<file path="config.mk">
export PLATFORM = ihp-sg13g2
export DESIGN_NAME = seg7_scan_display
export DESIGN_NICKNAME = d
export VERILOG_FILES = /design/src/rtl/seg7_pkg.sv /design/src/rtl/seg7_scan_display_bin2bcd.sv /design/src/rtl/seg7_scan_display.sv
export SDC_FILE = /design/constraint.sdc
export NUM_CORES = 1
export LEC_CHECK = 0
export CAP_MARGIN = 10
export CORE_UTILIZATION = 35
export DETAILED_ROUTE_END_ITERATION = 10
export DONT_BUFFER_PORTS = 1
export HOLD_SLACK_MARGIN = 0.08
export SYNTH_ARGS = -nofsm -noshare
export SYNTH_HDL_FRONTEND = slang
export SYNTH_SLANG_ARGS = --single-unit
</file>
<file path="constraint.sdc">
create_clock -name clk -period 1.55 [get_ports clk]
set_clock_uncertainty 0.1 [all_clocks]
set_input_delay 0.3875 -clock clk [delete_from_list [all_inputs] [get_ports clk]]
set_output_delay 0.3875 -clock clk [all_outputs]
set_load 0.03 [all_outputs]
</file>
<file path="src/rtl/seg7_pkg.sv">
// rtl/seg7_pkg.sv - segment patterns, BCD decode and conversion FSM encoding
package seg7_pkg;

  localparam logic [6:0] SEG_0     = 7'b0111111;
  localparam logic [6:0] SEG_1     = 7'b0000110;
  localparam logic [6:0] SEG_2     = 7'b1011011;
  localparam logic [6:0] SEG_3     = 7'b1001111;
  localparam logic [6:0] SEG_4     = 7'b1100110;
  localparam logic [6:0] SEG_5     = 7'b1101101;
  localparam logic [6:0] SEG_6     = 7'b1111101;
  localparam logic [6:0] SEG_7     = 7'b0000111;
  localparam logic [6:0] SEG_8     = 7'b1111111;
  localparam logic [6:0] SEG_9     = 7'b1101111;
  localparam logic [6:0] SEG_BLANK = 7'b0000000;
  localparam logic [6:0] SEG_DASH  = 7'b1000000;

  typedef enum logic [1:0] {
    IDLE   = 2'd0,
    CONV   = 2'd1,
    COMMIT = 2'd2
  } conv_state_e;

  function automatic logic [6:0] bcd_to_seg(input logic [3:0] d);
    case (d)
      4'd0:    bcd_to_seg = SEG_0;
      4'd1:    bcd_to_seg = SEG_1;
      4'd2:    bcd_to_seg = SEG_2;
      4'd3:    bcd_to_seg = SEG_3;
      4'd4:    bcd_to_seg = SEG_4;
      4'd5:    bcd_to_seg = SEG_5;
      4'd6:    bcd_to_seg = SEG_6;
      4'd7:    bcd_to_seg = SEG_7;
      4'd8:    bcd_to_seg = SEG_8;
      4'd9:    bcd_to_seg = SEG_9;
      default: bcd_to_seg = SEG_BLANK;
    endcase
  endfunction

  // Largest value representable in n decimal digits (10^n - 1).
  function automatic logic [31:0] max_decimal(input int n);
    logic [31:0] p;
    p = 32'd1;
    for (int i = 0; i < n; i++) p = p * 32'd10;
    return p - 32'd1;
  endfunction

endpackage

</file>
<file path="src/rtl/seg7_scan_display_bin2bcd.sv">
// rtl/seg7_scan_display_bin2bcd.sv - sequential double-dabble, one bit per cycle
module bin2bcd_seq #(
  parameter int VAL_W      = 14,
  parameter int NUM_DIGITS = 4
) (
  input  logic                    clk,
  input  logic                    rst_n,
  input  logic                    start,
  input  logic [VAL_W-1:0]        bin,
  output logic                    done,
  output logic [4*NUM_DIGITS-1:0] bcd
);

  localparam int BW = 4 * NUM_DIGITS;
  localparam int CW = $clog2(VAL_W + 1);

  logic [VAL_W-1:0] sh_q, sh_d;
  logic [BW-1:0]    bcd_q, bcd_d, adj;
  logic [CW-1:0]    cnt_q, cnt_d;

  always_comb begin
    adj = bcd_q;
    for (int i = 0; i < NUM_DIGITS; i++) begin
      if (bcd_q[4*i +: 4] >= 4'd5) adj[4*i +: 4] = bcd_q[4*i +: 4] + 4'd3;
    end
    sh_d  = sh_q;
    bcd_d = bcd_q;
    cnt_d = cnt_q;
    if (start) begin
      sh_d  = bin;
      bcd_d = '0;
      cnt_d = CW'(VAL_W);
    end else if (cnt_q != '0) begin
      // Carries out of the top nibble are dropped; the top flags overflow separately.
      bcd_d = {adj[BW-2:0], sh_q[VAL_W-1]};
      sh_d  = sh_q << 1;
      cnt_d = cnt_q - CW'(1);
    end
  end

  always_ff @(posedge clk) begin
    if (!rst_n) begin
      sh_q  <= '0;
      bcd_q <= '0;
      cnt_q <= '0;
    end else begin
      sh_q  <= sh_d;
      bcd_q <= bcd_d;
      cnt_q <= cnt_d;
    end
  end

  assign done = (cnt_q == CW'(1));
  assign bcd  = bcd_q;

endmodule

</file>
<file path="src/rtl/seg7_scan_display.sv">
// rtl/seg7_scan_display.sv - load/busy BCD conversion and multiplexed N-digit 7-seg scan
module seg7_scan_display
  import seg7_pkg::*;
#(
  parameter int NUM_DIGITS   = 4,
  parameter int VAL_W        = 14,
  parameter int SCAN_DIV     = 50000,
  parameter int BLINK_FRAMES = 64
) (
  input  logic                  clk,
  input  logic                  rst_n,
  input  logic                  load,
  input  logic [VAL_W-1:0]      value,
  input  logic                  blank_lz,
  input  logic [NUM_DIGITS-1:0] blink_en,
  output logic                  busy,
  output logic                  overflow,
  output logic [6:0]            seg,
  output logic [NUM_DIGITS-1:0] dig_sel
);

  localparam int IW = (NUM_DIGITS > 1) ? $clog2(NUM_DIGITS) : 1;
  localparam int PW = $clog2(SCAN_DIV);
  localparam int FW = (BLINK_FRAMES > 1) ? $clog2(BLINK_FRAMES) : 1;
  localparam logic [31:0] MAX_VAL = max_decimal(NUM_DIGITS);

  conv_state_e             state_q, state_d;
  logic                    busy_q, busy_d;
  logic                    ovf_pend_q, ovf_pend_d;
  logic                    overflow_q, overflow_d;
  logic [4*NUM_DIGITS-1:0] digits_q, digits_d;
  logic [PW-1:0]           presc_q, presc_d;
  logic [IW-1:0]           idx_q, idx_d;
  logic [FW-1:0]           frame_q, frame_d;
  logic                    blink_on_q, blink_on_d;
  logic [6:0]              seg_q, seg_d;
  logic [NUM_DIGITS-1:0]   dig_sel_q, dig_sel_d;

  logic                    conv_start, conv_done;
  logic [4*NUM_DIGITS-1:0] conv_bcd;
  logic [NUM_DIGITS-1:0]   lz_mask;
  logic                    lz_run;
  logic [6:0]              pat;

  assign conv_start = (state_q == IDLE) && load;

  bin2bcd_seq #(
    .VAL_W      (VAL_W),
    .NUM_DIGITS (NUM_DIGITS)
  ) u_bin2bcd (
    .clk   (clk),
    .rst_n (rst_n),
    .start (conv_start),
    .bin   (value),
    .done  (conv_done),
    .bcd   (conv_bcd)
  );

  always_comb begin
    state_d    = state_q;
    ovf_pend_d = ovf_pend_q;
    overflow_d = overflow_q;
    digits_d   = digits_q;
    case (state_q)
      IDLE: if (load) begin
        state_d    = CONV;
        ovf_pend_d = 32'(value) > MAX_VAL;
      end
      CONV:   if (conv_done) state_d = COMMIT;
      COMMIT: begin
        state_d    = IDLE;
        digits_d   = conv_bcd;
        overflow_d = ovf_pend_q;
      end
      default: state_d = IDLE;
    endcase
    busy_d = (state_d != IDLE);
  end

  // A digit is a leading zero when it and every digit above it are zero; digit 0 never is.
  always_comb begin
    lz_mask = '0;
    lz_run  = 1'b1;
    for (int i = NUM_DIGITS - 1; i >= 0; i--) begin
      lz_run     = lz_run && (digits_q[4*i +: 4] == 4'd0);
      lz_mask[i] = lz_run;
    end
    lz_mask[0] = 1'b0;
  end

  always_comb begin
    presc_d    = presc_q + PW'(1);
    idx_d      = idx_q;
    frame_d    = frame_q;
    blink_on_d = blink_on_q;
    seg_d      = seg_q;
    dig_sel_d  = dig_sel_q;
    pat        = SEG_BLANK;
    if (presc_q == PW'(SCAN_DIV - 1)) begin
      presc_d = '0;
      if (idx_q == IW'(NUM_DIGITS - 1)) begin
        idx_d = '0;
        if (frame_q == FW'(BLINK_FRAMES - 1)) begin
          frame_d    = '0;
          blink_on_d = !blink_on_q;
        end else begin
          frame_d = frame_q + FW'(1);
        end
      end else begin
        idx_d = idx_q + IW'(1);
      end
      if (overflow_q)                       pat = SEG_DASH;
      else if (blank_lz && lz_mask[idx_d])  pat = SEG_BLANK;
      else                                  pat = bcd_to_seg(digits_q[4*idx_d +: 4]);
      if (blink_en[idx_d] && !blink_on_d)   pat = SEG_BLANK;
      seg_d     = pat;
      dig_sel_d = NUM_DIGITS'(1) << idx_d;
    end
  end

  always_ff @(posedge clk) begin
    if (!rst_n) begin
      state_q    <= IDLE;
      busy_q     <= 1'b0;
      ovf_pend_q <= 1'b0;
      overflow_q <= 1'b0;
      digits_q   <= '0;
      presc_q    <= '0;
      idx_q      <= '0;
      frame_q    <= '0;
      blink_on_q <= 1'b1;
      seg_q      <= SEG_0;
      dig_sel_q  <= NUM_DIGITS'(1);
    end else begin
      state_q    <= state_d;
      busy_q     <= busy_d;
      ovf_pend_q <= ovf_pend_d;
      overflow_q <= overflow_d;
      digits_q   <= digits_d;
      presc_q    <= presc_d;
      idx_q      <= idx_d;
      frame_q    <= frame_d;
      blink_on_q <= blink_on_d;
      seg_q      <= seg_d;
      dig_sel_q  <= dig_sel_d;
    end
  end

  assign busy     = busy_q;
  assign overflow = overflow_q;
  assign seg      = seg_q;
  assign dig_sel  = dig_sel_q;

endmodule

</file>
==> qor.txt, run 1 <==
Synth Warn # = 1
Num CTS Buffers = 17
crit path max-delay cell type = or4_1
Hold WC Path Type = input port to flip-flop
layout cell share with drive strength beyond 1 = 0.0656
Pins Over Slew Limit = 0
hold path cells = 2
Synth Register Bits = 91
worst-skew pair later-pin latency = 0.30 ns
Die X = 195 um
# Taps = 0
WL Metal2 = 8270 um
Rows = 41
die height = 195 um
crit-path max FO = 6
starting density of the core = 0.362
vias in the first global route = 3,946
antenna violations before repair = 0
unrepaired setup endpoints after global routing = no
max-fanout violation count = 1
worst-margin pin slew = 0.416 ns
Worst-path clk slew = 0.03 ns
Crit path arrival time = 1.47 ns
LEAKAGE = 949 nW
Clk pwr share = 0.376
DRT iter0 DRCs = 194
Peak VDD IR = 20.5 mV
slowest stage delay, CP = 0.29 ns
core area = 24,700 um^2
DR vias/cell = 5.88
hpwl dp = 11,800 um
nets@finish = 659
vias after detailed routing = 3,764
Logic pwr share = 0.071
first-pass GRT wire length = 24,900 um
GR Util All Layers = 0.0561
Worst R2R Path Depth = 6
top cells by instance count after synthesis = dfrbpq_1 (91), nor2_1 (61), a21oi_1 (44)
Slew Limit Headroom = 0.834
pwr/cell area = 587 nW/um^2
leading area contributor after synthesis = dfrbpq_1
top cells by area, synth = dfrbpq_1 (50%), nor2_1 (4.9%), a21oi_1 (4.5%)
I/O Buffers = 0
pre-CTS worst setup slack = 0.0563 ns
maxcap violations = 0
Root Driver = buf_8
sw frac = 0.168
Main synth FF type = dfrbpq_1
Die Area = 38,000 um^2
maximum root-to-sink buffer count = 2
CTS H-tree depth = 4
Setup crit start kind = flip-flop
ANT nets after route = 0
Netlist cell types = 35
TritonRoute pass-1 iters = 6
share of the synthesized area in the top cell type = 0.498
CP endpoint kind = flip-flop
Critical Path, Cell by Cell = nand2b_1 > or4_1 > nor4_2 > nand4_1 > buf_1 > o21ai_1
Tcrit/Tclk final = 0.909
grt total ovfl = 0
status = complete, but fails checks
Seq/Total Area, Yosys = 0.498
pin count of the biggest net entering global routing = 17
synth-to-layout area growth = 14.9%
Switch Pwr = 1.01 mW
Post-Syn Area per Cell = 17.0 um^2
WP data required = 1.61 ns
Final WS setup = 0.141 ns
routability-driven placement congestion ratio = 0.530
most common cell in the netlist = dfrbpq_1
Sink Count = 91
Cell Area, Synth = 8950 um^2
fmax = 710 MHz
Setup TNS = 0 ns
final hold violations = 0
failing checks = fanout limit
antenna cell count = 0
drt total wl = 15,000 um
Post-Syn Instances = 526
CTS tree = built
io pins = 35
routed len/inst = 23.5 um
Metal3 wire length = 6520 um
Finish-stage setup viols = 0
Metal4 routed WL = 246 um
Post-route DRC = 0
post-layout min period = 1.41 ns
Setup CP Type = flip-flop to flip-flop
Internal Pwr Total = 5.02 mW
register share of total power = 0.552
[registers in the layout, indices dropped and copies added (netlist names)]
register,cells
ovf_pend_q,1
frame_q,6
dig_sel,4
idx_q,2
busy,1
u_bin2bcd.bcd,16
u_bin2bcd.sh_q,14
blink_on_q,1
state_q,2
overflow,1
seg,7
digits_q,16
u_bin2bcd.cnt_q,4
presc_q,16
[final cells by class]
cell class              count  area (um^2)
clock inverters             5         27.2
repair buffers             50          463
inverters                  13         70.8
fillers                  1512        14400
multi-input cells         373         3850
tie cells                  91          660
clock buffers              17          749
flip-flops and latches     91         4460
[final timing paths]
kind                         startpoint               endpoint  slack (ns)
setup / recovery  presc_q[6]$_SDFF_PP0_    seg[4]$_SDFFE_PN1P_        0.14
setup reg to reg  presc_q[6]$_SDFF_PP0_    seg[4]$_SDFFE_PN1P_        0.14
hold reg to reg   state_q[0]$_SDFF_PN0_  state_q[1]$_SDFF_PN0_        0.21
hold / removal                    rst_n    seg[6]$_SDFFE_PN0P_        0.11
[power by group through the flow]
| stage | clock (mW) | sequential, mW | combinational [mW] |
|---|---|---|---|
| 2_1_floorplan | 0 | 3.33 | 0.373 |
| 5_1_grt | 2.42 | 3.34 | 0.481 |
| 3_5_place_dp | 0 | 3.36 | 0.417 |
| 4_1_cts | 2.33 | 3.33 | 0.424 |
| 6_report | 2.27 | 3.33 | 0.430 |
| 3_3_place_gp | 0 | 3.36 | 0.403 |
[routing by layer]
layer / part of all wire / global-route usage
Metal3: 0.43 / 0.0873
Metal5: 0 / 0
Metal2: 0.55 / 0.143
Metal4: 0.016 / 0.000116
[cells by family after synthesis]
kind of cell    count (synthesis)  synth area share
mux                            21            0.0537
buf+inv                        61            0.0702
other cells                     1          0.000811
xor+xnor                       23            0.0373
simple gates                  235             0.241
flops                          91             0.498
compound gates                 94            0.0985
[cells in the final DEF, fill, tap and decap left out, types with 18 or more instances in the layout]
cell type | netlist | layout
tiehi | 1 | 91
nand2_1 | 43 | 43
nand2b_1 | 25 | 25
nor2_1 | 61 | 61
dfrbpq_1 | 91 | 90
buf_1 | 20 | 39
a21oi_1 | 44 | 44
nor3_1 | 31 | 31
o21ai_1 | 41 | 41
inv_1 | 13 | 18
[repair_timing]
item | 4_1_cts | 5_1_grt
gates resized for setup | 0 | 1
setup buffers | 0 | 0
endpoints found under the setup margin | 0 | 6
hold endpoints to repair | 3 | 1
hold buffers | 2 | 1
[stage by stage]
step	hold WS (ns)	area (um^2)	total power [mW]	cells	utilization
4_1_cts	0.0887	10300	6.09	639	0.416
2_1_floorplan	0.172	9600	3.70	616	-
5_1_grt	0.0881	10300	6.24	640	0.416
6_report	0.111	10300	6.04	640	0.416
3_5_place_dp	0.204	9460	3.78	615	0.383
3_3_place_gp	0.191	9460	3.76	615	0.383
[critical path: cells and delay by family, from the launching register on]
family | cells | cell delay [ns]
AND/OR/NAND/NOR | 4 | 0.68
flip-flops | 1 | 0.22
buffers and inverters | 1 | 0.15
AO/OA/AOI/OAI | 1 | 0.12
(Power assumes the default switching activity.)
==> run 2, diff against run 1 <==
- CORE_UTILIZATION: 35 -> 50
- PLACE_DENSITY: default -> 0.67
==> run 2 against run 1 <==
  * The run still ends with fanout limit unresolved
  * Final cell count decreased by 0.16%
  * Sequential share of layout area up 1.9 points
  * Largest power group unchanged
  * Die area is 25% lower
  * Highest routed layer unchanged
  * Worst hold slack got worse by 0.0084 ns
  * Critical endpoint unchanged
  * Critical path type unchanged
  * Core utilization is 14 points higher
  * Routed wire length is 8.6% lower
  * Combinational power decreased by 8.4%
==> qor.txt, run 2 (synthesis results as in run 1) <==
Worst-path clk slew = 0.04 ns
Setup CP Type = flip-flop to flip-flop
TritonRoute pass-1 iters = 4
routability-driven placement congestion ratio = 0.484
Post-route DRC = 0
starting density of the core = 0.507
Final WS setup = 0.146 ns
sw frac = 0.170
Peak VDD IR = 4.59 mV
first-pass GRT wire length = 22,900 um
placed cell count = 614
drt total wl = 13,700 um
GR Util All Layers = 0.0684
Buf/Inv on CP = 1
Rows = 35
antenna violations before repair = 0
dpl cell area = 9380 um^2
DRT iter0 DRCs = 123
WP data required = 1.65 ns
failing checks = fanout limit
commonest non-fill, non-tap cell in the layout = tiehi
Setup crit start kind = flip-flop
Critical Path, Cell by Cell = or2_1 > or4_1 > nor4_2 > nand4_1 > buf_1 > o21ai_1
pin count of the biggest net entering global routing = 17
post-layout min period = 1.40 ns
CTS H-tree depth = 4
maximum root-to-sink buffer count = 2
routed len/inst = 21.5 um
die height = 169 um
Crit path arrival time = 1.50 ns
# Taps = 0
fmax = 712 MHz
Num CTS Buffers = 17
final instance area = 9850 um^2
Die X = 169 um
Hold WC Path Type = input port to flip-flop
CP endpoint kind = flip-flop
max-fanout violation count = 1
slowest stage delay, CP = 0.29 ns
worst-skew pair later-pin latency = 0.33 ns
status = complete, but fails checks
unrepaired setup endpoints after global routing = no
CTS tree = built
LEAKAGE = 531 nW
Internal Pwr Total = 4.22 mW
Tcrit/Tclk final = 0.906
Sink Count = 91
Top delay family on crit path = simple AND/OR/NAND/NOR gates
vias after detailed routing = 3,738
Root Driver = buf_4
antenna cell count = 0
Slew Limit Headroom = 0.853
DR vias/cell = 5.85
Clk pwr share = 0.268
I/O Buffers = 0
hpwl dp = 10,700 um
Setup TNS = 0 ns
pre-CTS worst setup slack = 0.100 ns
Die Area = 28,500 um^2
worst-margin pin slew = 0.370 ns
final hold violations = 0
# Post-CTS Setup Buffers = 0
Switch Pwr = 863 uW
crit path max-delay cell type = or4_1
pwr/cell area = 516 nW/um^2
core area = 17,700 um^2
Pins Over Slew Limit = 0
ANT nets after route = 0
vias in the first global route = 3,845
nets@finish = 658
register share of total power = 0.655
Logic pwr share = 0.077
crit-path max FO = 6
io pins = 35
layout cell share with drive strength beyond 1 = 0.0595
grt total ovfl = 0
maxcap violations = 0
Finished Layout Cells = 639
most frequent cells in the layout = tiehi (91), dfrbpq_1 (90), nor2_1 (61), a21oi_1 (44), nand2_1 (43)
Finish-stage setup viols = 0
synth-to-layout area growth = 10.1%
==> run 2: cell count changes in the layout (fill, tap and decap cells not counted), sizes merged <==
cell,previous run,this run
buf,64,63
==> run 2: stage by stage <==
stage | power [mW] | utilization | hold slack [ns]
after floorplan | 3.70 | - | 0.172
after global placement | 3.73 | 0.532 | 0.188
after detailed placement | 3.74 | 0.532 | 0.194
after CTS | 5.12 | 0.558 | 0.0923
after global routing | 5.29 | 0.558 | 0.0908
final | 5.09 | 0.558 | 0.102
==> run 2: power by group through the flow <==
stage                     Clock [mW]  Sequential, mW  Combinational, mW
final                           1.36            3.33              0.394
after floorplan                    0            3.33              0.373
after detailed placement           0            3.36              0.381
after global routing            1.51            3.34              0.444
after global placement             0            3.36              0.372
after CTS                       1.40            3.33              0.390
==> run 2: layout make-up <==
| type | count | area, um^2 |
|---|---|---|
| clock buffer | 17 | 392 |
| clock inverter | 5 | 27.2 |
| fill | 952 | 7800 |
| inverter | 13 | 70.8 |
| multi-input combinational | 373 | 3850 |
| sequential | 91 | 4460 |
| tie | 91 | 660 |
| timing repair buffer | 49 | 390 |
==> run 2: what timing repair did <==
action,CTS,global route
resized for setup,0,1
setup endpoints to repair,0,6
hold endpoints to repair,9,0
hold buffers,3,0
==> run 2: worst paths after layout <==
kind / slack (ns) / start / end / cells past startpoint
worst min register to register: 0.20 / u_bin2bcd.sh_q[13]$_SDFFE_PN0P_ / u_bin2bcd.bcd[0]$_SDFFE_PP0P_ / 2
worst max-delay path: 0.15 / presc_q[10]$_SDFF_PP0_ / seg[4]$_SDFFE_PN1P_ / 6
worst max register to register: 0.15 / presc_q[10]$_SDFF_PP0_ / seg[4]$_SDFFE_PN1P_ / 6
worst min-delay path: 0.10 / load / busy$_SDFF_PN0_ / 2
==> run 2: metal layers <==
layer,part of all wire,wire length [um],global-route usage,up-vias
Metal5,0,0,0,-
Metal4,0.015,201,0,0
Metal2,0.57,7770,0.175,1681
Metal3,0.42,5770,0.106,44
Metal1,-,-,-,2013
==> run 2: worst register-to-register path: stages, from the launching register on <==
cell	delay, ns
dfrbpq_1	0.20
or2_1	0.13
or4_1	0.29
nor4_2	0.14
nand4_1	0.14
buf_1	0.15
o21ai_1	0.12
==> run 3, diff against run 2 <==
- ABC_AREA: default -> 1
- PLACE_DENSITY: 0.67 -> 0.68
==> run 3 against run 2 <==
  * The flow still finishes with violations (fanout limit)
  * Setup slack lost 0.12 ns
  * Clock power is essentially flat
  * Fmax decreased by 7.8%
  * Critical path type unchanged
==> qor.txt, run 3 <==
top cells by area, synth = dfrbpq_1 (54%), a21oi_1 (7.3%), o21ai_1 (6.1%)
drt total wl = 13,900 um
placed cell count = 659
Hold WC Path Type = input port to flip-flop
Setup crit start kind = flip-flop
pin count of the biggest net entering global routing = 21
Synth Register Bits = 91
hold_ws = 0.0991 ns
Num CTS Buffers = 17
top cells by instance count after synthesis = dfrbpq_1 (91), inv_1 (70), nor2_1 (68)
GR Util All Layers = 0.0726
ANT nets after route = 0
# Taps = 0
hpwl dp = 10,500 um
Netlist cell types = 26
crit-path max FO = 5
antenna cell count = 0
commonest non-fill, non-tap cell in the layout = tiehi
Rows = 33
Setup TNS = 0 ns
share of the synthesized area in the top cell type = 0.538
maximum root-to-sink buffer count = 2
I/O Buffers = 0
fmax = 657 MHz
Post-route DRC = 0
Pins Over Slew Limit = 0
Post-Syn Area per Cell = 15.0 um^2
worst-margin pin slew = 0.243 ns
starting density of the core = 0.519
synth-to-layout area growth = 17.3%
routability-driven placement congestion ratio = 0.448
antenna violations before repair = 0
Finish-stage setup viols = 0
Metal3 wire length = 5990 um
leading area contributor after synthesis = dfrbpq_1
pwr/cell area = 521 nW/um^2
Root Driver = buf_4
WP data required = 1.67 ns
total power = 5.07 mW
max-fanout violation count = 1
LEAKAGE = 431 nW
Peak VDD IR = 3.75 mV
routed len/inst = 19.9 um
WL Metal2 = 7660 um
final hold violations = 0
Cell Area, Synth = 8290 um^2
Die X = 164 um
Synth Warn # = 1
Main synth FF type = dfrbpq_1
DR vias/cell = 5.68
Seq/Total Area, Yosys = 0.538
nets@finish = 717
io pins = 35
Post-Syn Instances = 553
Tcrit/Tclk final = 0.982
grt total ovfl = 0
vias after detailed routing = 3,967
status = complete, but fails checks
layout cell share with drive strength beyond 1 = 0.0774
maxcap violations = 0
vias in the first global route = 3,844
worst-skew pair later-pin latency = 0.33 ns
failing checks = fanout limit
most frequent cells in the layout = tiehi (91), dfrbpq_1 (89), inv_1 (71), a21oi_1 (67), nor2_1 (62)
most common cell in the netlist = dfrbpq_1
CTS H-tree depth = 4
Finished Layout Cells = 698
Crit path arrival time = 1.64 ns
TritonRoute pass-1 iters = 4
Die Area = 26,800 um^2
core area = 16,000 um^2
first-pass GRT wire length = 22,400 um
post-layout min period = 1.52 ns
die height = 164 um
DRT iter0 DRCs = 232
Worst-path clk slew = 0.04 ns
CTS tree = built
Setup CP Type = flip-flop to flip-flop
CP endpoint kind = flip-flop
Sink Count = 91
Metal4 routed WL = 270 um
Slew Limit Headroom = 0.903
top layer reached by signal wires = Metal4
[run 3: cells by family after synthesis]
kind of cell,Yosys count,share of synthesized area
flip-flops,91,0.538
other,1,0.000875
buffers and inverters,95,0.0685
XOR/XNOR,5,0.00875
AO/OA/AOI/OAI,146,0.166
AND/OR/NAND/NOR,215,0.218
[run 3: timing repair]
item | 4_1_cts | 5_1_grt
resized for setup | 0 | 18
hold buffers | 3 | 1
setup buffers | 0 | 9
hold endpoints to repair | 21 | 1
endpoints found under the setup margin | 0 | 25
[run 3: report_power, final]
part	switching, mW	internal, mW
Sequential	0.0488	3.28
Combinational	0.239	0.124
Clock	0.587	0.787
[run 3: final timing paths]
kind / slack, ns / end / cells after the start / startpoint
hold / removal: 0.1 / u_bin2bcd.sh_q[0]$_SDFFE_PN0P_ / 2 / value[0]
hold reg to reg: 0.18 / presc_q[0]$_SDFF_PP0_ / 1 / presc_q[0]$_SDFF_PP0_
setup / recovery: 0.03 / seg[2]$_SDFFE_PN1P_ / 10 / presc_q[10]$_SDFF_PP0_
setup reg to reg: 0.03 / seg[2]$_SDFFE_PN1P_ / 10 / presc_q[10]$_SDFF_PP0_
[run 3: final cells by class]
cell class | instances | area [um^2]
Inverter | 72 | 403
Tie cell | 91 | 660
Timing Repair Buffer | 56 | 477
Fill cell | 848 | 6260
Clock inverter | 5 | 27.2
Multi-Input combinational cell | 366 | 3300
Sequential cell | 91 | 4460
Clock buffer | 17 | 392
[run 3: stage by stage]
stage	area [um^2]	setup slack (ns)	util
2_1_floorplan	8950	0.148	-
3_3_place_gp	9080	0.0718	0.568
3_5_place_dp	9080	0.0567	0.568
4_1_cts	9550	0.0364	0.597
5_1_grt	9730	-0.0717	0.608
6_report	9730	0.0275	0.608
[run 3: critical path, stage by stage (launching register included)]
cell      delay, ns
dfrbpq_1       0.20
inv_1          0.11
nand4_1        0.13
nor4_1         0.16
nand3_1        0.12
buf_4          0.10
inv_2          0.04
nand3b_1       0.14
nor3_2         0.17
nand2_1        0.09
nand2_1        0.04
[run 3: per-layer routing]
layer | vias up | track usage
Metal5 | - | 0
Metal2 | 1778 | 0.183
Metal4 | 0 | 0
Metal3 | 74 | 0.115
Metal1 | 2115 | -
